File: src/rtl/dar_router.sv
// dar_router: NCH-channel audio router with a serially programmed, parity-checked select/mute map.
// The routed output port is named dout because do is a reserved word.
module dar_router #(
  parameter int NCH = 4,
  parameter int W = 16
) (
  input  logic             clk,
  input  logic             rst,
  input  logic [NCH*W-1:0] di,
  output logic [NCH*W-1:0] dout,
  input  logic             prgrm_in,
  input  logic             prgrm_go_,
  output logic             prgrm_busy,
  output logic             err_
);
  localparam int SEL_W = $clog2(NCH);
  localparam int F = SEL_W + 1;
  localparam int P = NCH * F;
  localparam int CW = $clog2(P + 1);
  localparam logic [SEL_W:0] NCH_V = F'(NCH);

  typedef enum logic [1:0] {IDLE, SHIFT, PAR} state_t;

  state_t state, state_n;
  logic [CW-1:0] cnt, cnt_n;
  logic [P-1:0] shd, shd_n;
  logic err_n, load, sel_ok;
  logic [SEL_W-1:0] sel [NCH];
  logic [SEL_W-1:0] nsel [NCH];
  logic [NCH-1:0] mute, nmute;

  assign prgrm_busy = state != IDLE;

  // Channel 0 arrives first, so it ends up in the top field of the shadow.
  always_comb begin
    sel_ok = 1'b1;
    for (int k = 0; k < NCH; k++) begin
      nsel[k] = shd[P-1-k*F -: SEL_W];
      nmute[k] = shd[P-1-k*F-SEL_W];
      sel_ok = sel_ok & ({1'b0, nsel[k]} < NCH_V);
    end
  end

  always_comb begin
    state_n = state;
    cnt_n = cnt;
    shd_n = shd;
    err_n = err_;
    load = 1'b0;
    unique case (state)
      IDLE: begin
        if (!prgrm_go_) begin
          state_n = prgrm_in ? SHIFT : IDLE;
          cnt_n = '0;
          err_n = prgrm_in ? err_ : 1'b0;
        end
      end
      SHIFT: begin
        if (!prgrm_go_) begin
          state_n = IDLE;
          shd_n = '0;
          err_n = 1'b0;
        end else begin
          shd_n = {shd[P-2:0], prgrm_in};
          cnt_n = cnt + CW'(1);
          state_n = (cnt == CW'(P - 1)) ? PAR : SHIFT;
        end
      end
      PAR: begin
        state_n = IDLE;
        if (!prgrm_go_) begin
          shd_n = '0;
          err_n = 1'b0;
        end else begin
          load = ((^shd) == prgrm_in) && sel_ok;
          err_n = load;
        end
      end
      default: state_n = IDLE;
    endcase
  end

  always_ff @(posedge clk) begin
    if (rst) begin
      state <= IDLE;
      cnt <= '0;
      shd <= '0;
      err_ <= 1'b1;
      mute <= '0;
      for (int k = 0; k < NCH; k++) sel[k] <= SEL_W'(k);
      dout <= '0;
    end else begin
      state <= state_n;
      cnt <= cnt_n;
      shd <= shd_n;
      err_ <= err_n;
      if (load) begin
        sel <= nsel;
        mute <= nmute;
      end
      for (int k = 0; k < NCH; k++) dout[k*W +: W] <= mute[k] ? '0 : di[int'(sel[k])*W +: W];
    end
  end
endmodule

File: config.mk
export PLATFORM = asap7
export DESIGN_NAME = dar_router
export DESIGN_NICKNAME = d
export VERILOG_FILES = /design/src/rtl/dar_router.sv
export SDC_FILE = /design/constraint.sdc
export NUM_CORES = 1
export LEC_CHECK = 0
export BUFFER_PORTS_ARGS = -buffer_cell BUFx3_ASAP7_75t_R
export CAP_MARGIN = 20
export CORE_ASPECT_RATIO = 1.5
export CORE_UTILIZATION = 51
export CORNER = WC
export CTS_CLUSTER_SIZE = 14
export DETAILED_ROUTE_END_ITERATION = 10
export PLACE_DENSITY_LB_ADDON = 0.2
export SKIP_CTS_REPAIR_TIMING = 1
export SLEW_MARGIN = 20
export SYNTH_ARGS = -nofsm -noshare
export SYNTH_HDL_FRONTEND = slang
export SYNTH_SLANG_ARGS = --single-unit
File: constraint.sdc
# times in ps, capacitances in fF
create_clock -name clk -period 400 [get_ports clk]
set_input_delay 0 -clock clk [delete_from_list [all_inputs] [get_ports clk]]
set_output_delay 0 -clock clk [all_outputs]
set_load 1 [all_outputs]
==> results summary <==
The floorplan die height is 18.0 um. The synthesized instance count is 791. TritonCTS built the clock tree. The fraction of layout instances using a drive strength above 1 came out at 52.8%.

The net count of the mapped netlist came out at 859. Dividing the detail-routed wire length by the instance count gives 1.96 um. The element type at the critical path end is a flop. The buffer type at the clock tree root is BUFx4_ASAP7_75t_R. The via count of the routed design is 6863.

The routability congestion estimate from global placement is 0.537. The final antenna-violating net count is 0. The switching part of the total power came out at 22.8%. The number of warning messages in the yosys log is 1. The final setup violation count is 13. The final net count came out at 979.

Clock-pin slew was measured on the worst setup and hold paths at 46 ps. The number of non-filler instances in the completed layout is 1032. The starting density of the core came out at 52.2%. The estimated wirelength of the detail-placed design is 1470 um. The H-tree was split into 3 levels. The path class of the lowest-slack min-delay path is in2reg.

Registers take 27.8 um2. Each instance of the synthesized netlist takes up on average 0.109 um2. For this run, design rule violations remaining after detail routing come to 0. Traced cell by cell, the critical path runs through XOR2x2, XNOR2x2, XNOR2x1, XNOR2x1, BUFx3, AND4x2, AOI21x1. The net switching component of the power came out at 0.113 mW.

The number of buffers added on ports is 133. The final critical-path setup slack is -12.0 ps. The die is 12.6 um wide. The worst IR drop on VDD came out at 2.24 mV.

The maximum root-to-sink buffer count came out at 2. In this design, the critical path's most frequently occurring cell is XNOR2x1_ASAP7_75t_R. The run finished, with violations left. For this run, the slowest stage of the critical path takes 91 ps.

The violation count after the first detailed-routing iteration is 137. The area of the mapped netlist is 86.5 um2. The critical register-to-register path startpoint is shd[3]. The number of cell rows came out at 58. The sequential fraction of design power is 46.1%. TritonCTS created 9 clock buffers. The number of cells in the design after placement came out at 964. The count of state elements after synthesis is 95.

Along the worst path, the maximum fanout reaches 6. Counting the fill cells in the layout gives 928. STA classifies the critical path startpoint as a flop.

Setup repair after global routing could not meet its margin everywhere. The share of the clock period used by the worst path is 103%. The ratio of routed vias to standard cells came out at 6.65. The library cells used most frequently in the layout, excluding fill and tap cells, are INVx1_ASAP7_75t_R (157), BUFx3_ASAP7_75t_R (139), OA211x2_ASAP7_75t_R (136).

The latest clock arrival within the worst-skew pair is 95 ps. The worst clock skew on the final layout is 6.00 ps. The amount of wire on M4 after detailed routing is 161 um. The slew at the pin with the worst max-slew slack came out at 205 ps. The sum of buffers and inverters on the critical path came out at 1. Cell internal power was estimated by the tool at 0.381 mW. The floorplan step defined a die boundary enclosing 227 um2. The clock sink total came out at 95.

The final reports fail on negative setup slack. The number of stages on the worst hold path came out at 4. The total number of cells along the worst setup path came out at 7. Of the synthesized area, sequential elements account for 32.0%. The gate family responsible for the most delay along the worst path is XOR/XNOR gates. The number of max-slew violations in the final report came out at 0. The first-pass iteration count of the detailed router is 4. The start point of the critical path is shd[3]. The post-route standard cell area excluding fillers is 103 um2. The relative max-transition margin is 35.9%.

The launch instance of the worst min-delay path is di[50]. The total routed wire length on the M2 layer came out at 656 um. STA puts the critical path data arrival time at 485 ps. The routed length on M3 came out at 1110 um. Adding up every negative setup slack in the final design gives -92.6 ps.

The remaining global-route overflow is 0. The proportion of power drawn by the clock network came out at 36.4%. The routed wire length came out at 2020 um. The critical-path cell with the highest stage delay is DFFHQNx1_ASAP7_75t_R.

The critical path is of the reg2reg type. The cell area after placement came out at 96.1 um2. After floorplanning, the core was sized to cover 166 um2. Measured in cells, the most critical reg-to-reg path has a length of 7. The pin count of the biggest net entering global routing is 34. The setup slack at placement is -11.9 ps. The combinational fraction of design power is 17.5%. During I/O placement, the number of pins put on the boundary was 134.

Derived from the worst setup path, the maximum achievable clock frequency is 2430 MHz. In this run the power density over the cells is 4820 nW/um2. Summing all multi-input logic gate instances after layout gives 43.5 um2. The library cell used most frequently in the layout, excluding fill and tap cells, is INVx1_ASAP7_75t_R. The first global-routing pass estimated 3040 um of wire. For the finished layout, the period the worst path requires is 412 ps.

The via count of the first global-routing pass is 6386. The max-cap violation count came out at 0. The global routing usage summed across all routing layers is 10.3%.

The number of antenna diodes in the final layout is 0. The distinct cell type count of the synthesized netlist is 24. The hold violation total from the final report came out at 0. The area added between synthesis and finish came out at 18.7%. The worst path required time came out at 473 ps. The setup slack of the most critical reg-to-reg path is -12 ps. In this run the static leakage power is 1360 nW.
-- worst paths after layout --
path / end
worst max-delay path: sel[3]
worst min-delay path: dout[50]
worst max register to register: sel[3]
worst min register to register: mute[0]
-- synthesized netlist by cell type (all sizes together) --
cell | instances | area, um2
AND2 | 76 | 6.65
AND3 | 5 | 0.437
AND4 | 5 | 0.569
AO21 | 67 | 5.86
AO221 | 1 | 0.160
AO32 | 1 | 0.117
AOI21 | 14 | 1.63
BUF | 117 | 8.69
DFFHQN | 95 | 27.7
INV | 157 | 6.87
NAND2 | 69 | 6.04
NOR2 | 4 | 0.350
OA21 | 6 | 0.612
OA211 | 136 | 15.9
OAI22 | 12 | 1.75
OR2 | 9 | 0.787
OR3 | 3 | 0.262
OR4 | 2 | 0.204
XNOR2 | 9 | 1.52
XOR2 | 3 | 0.481
-- metrics by stage --
| stage | hold WS, ps | power [mW] | utilization (%) |
|---|---|---|---|
| after global placement | 40.4 | 0.316 | 58.0 |
| final | 4.81 | 0.495 | 62.0 |
| after detailed placement | 43.0 | 0.317 | 58.0 |
| after CTS | -65.5 | 0.488 | 59.6 |
| after floorplan | 5.65 | 0.290 | - |
| after global routing | 0.462 | 0.506 | 62.0 |
-- per-layer routing --
metal / vias up / global-route usage (%) / part of all wire (%)
M1: 2744 / - / -
M2: 3558 / 20.0 / 32
M3: 442 / 24.0 / 55
M4: 119 / 2.10 / 8.0
M5: 0 / 3.63 / 4.6
M6: 0 / 0 / 0
M7: - / 0 / 0
-- worst min-delay path, stage by stage --
cell,delay (ps)
BUFx2_ASAP7_75t_R,23
BUFx3_ASAP7_75t_R,28
AO21x1_ASAP7_75t_R,29
OA211x2_ASAP7_75t_R,47
-- area by class of cell --
type	count	area share, %
multi-input cells	423	42.3
flip-flops and latches	95	27.0
repair buffers	225	18.1
inverters	157	6.69
well taps	116	3.29
clock buffers	15	2.56
clock inverters	1	0.0710
-- registers in the layout (all words and copies together) (netlist names) --
signal / flops
dout: 64
err_: 1
cnt: 4
shd: 12
state: 2
mute: 4
sel: 8
-- power groups by stage --
stage               registers, mW  clock network [mW]  logic (mW)
CTS                         0.228               0.180      0.0796
floorplan                   0.237                   0      0.0529
global route                0.229               0.187      0.0903
global placement            0.237                   0      0.0785
finish                      0.228               0.180      0.0865
detailed placement          0.237                   0      0.0794
-- logic make-up (layout without fill, tap and decap cells) --
family | Yosys count | after routing | synth area share [%]
buffers and inverters | 274 | 398 | 18.0
AO/OA/AOI/OAI | 237 | 237 | 30.0
AND/OR/NAND/NOR | 173 | 173 | 17.7
flip-flops | 95 | 95 | 32.0
XOR/XNOR | 12 | 13 | 2.31
Power figures use the tool's default switching activity.
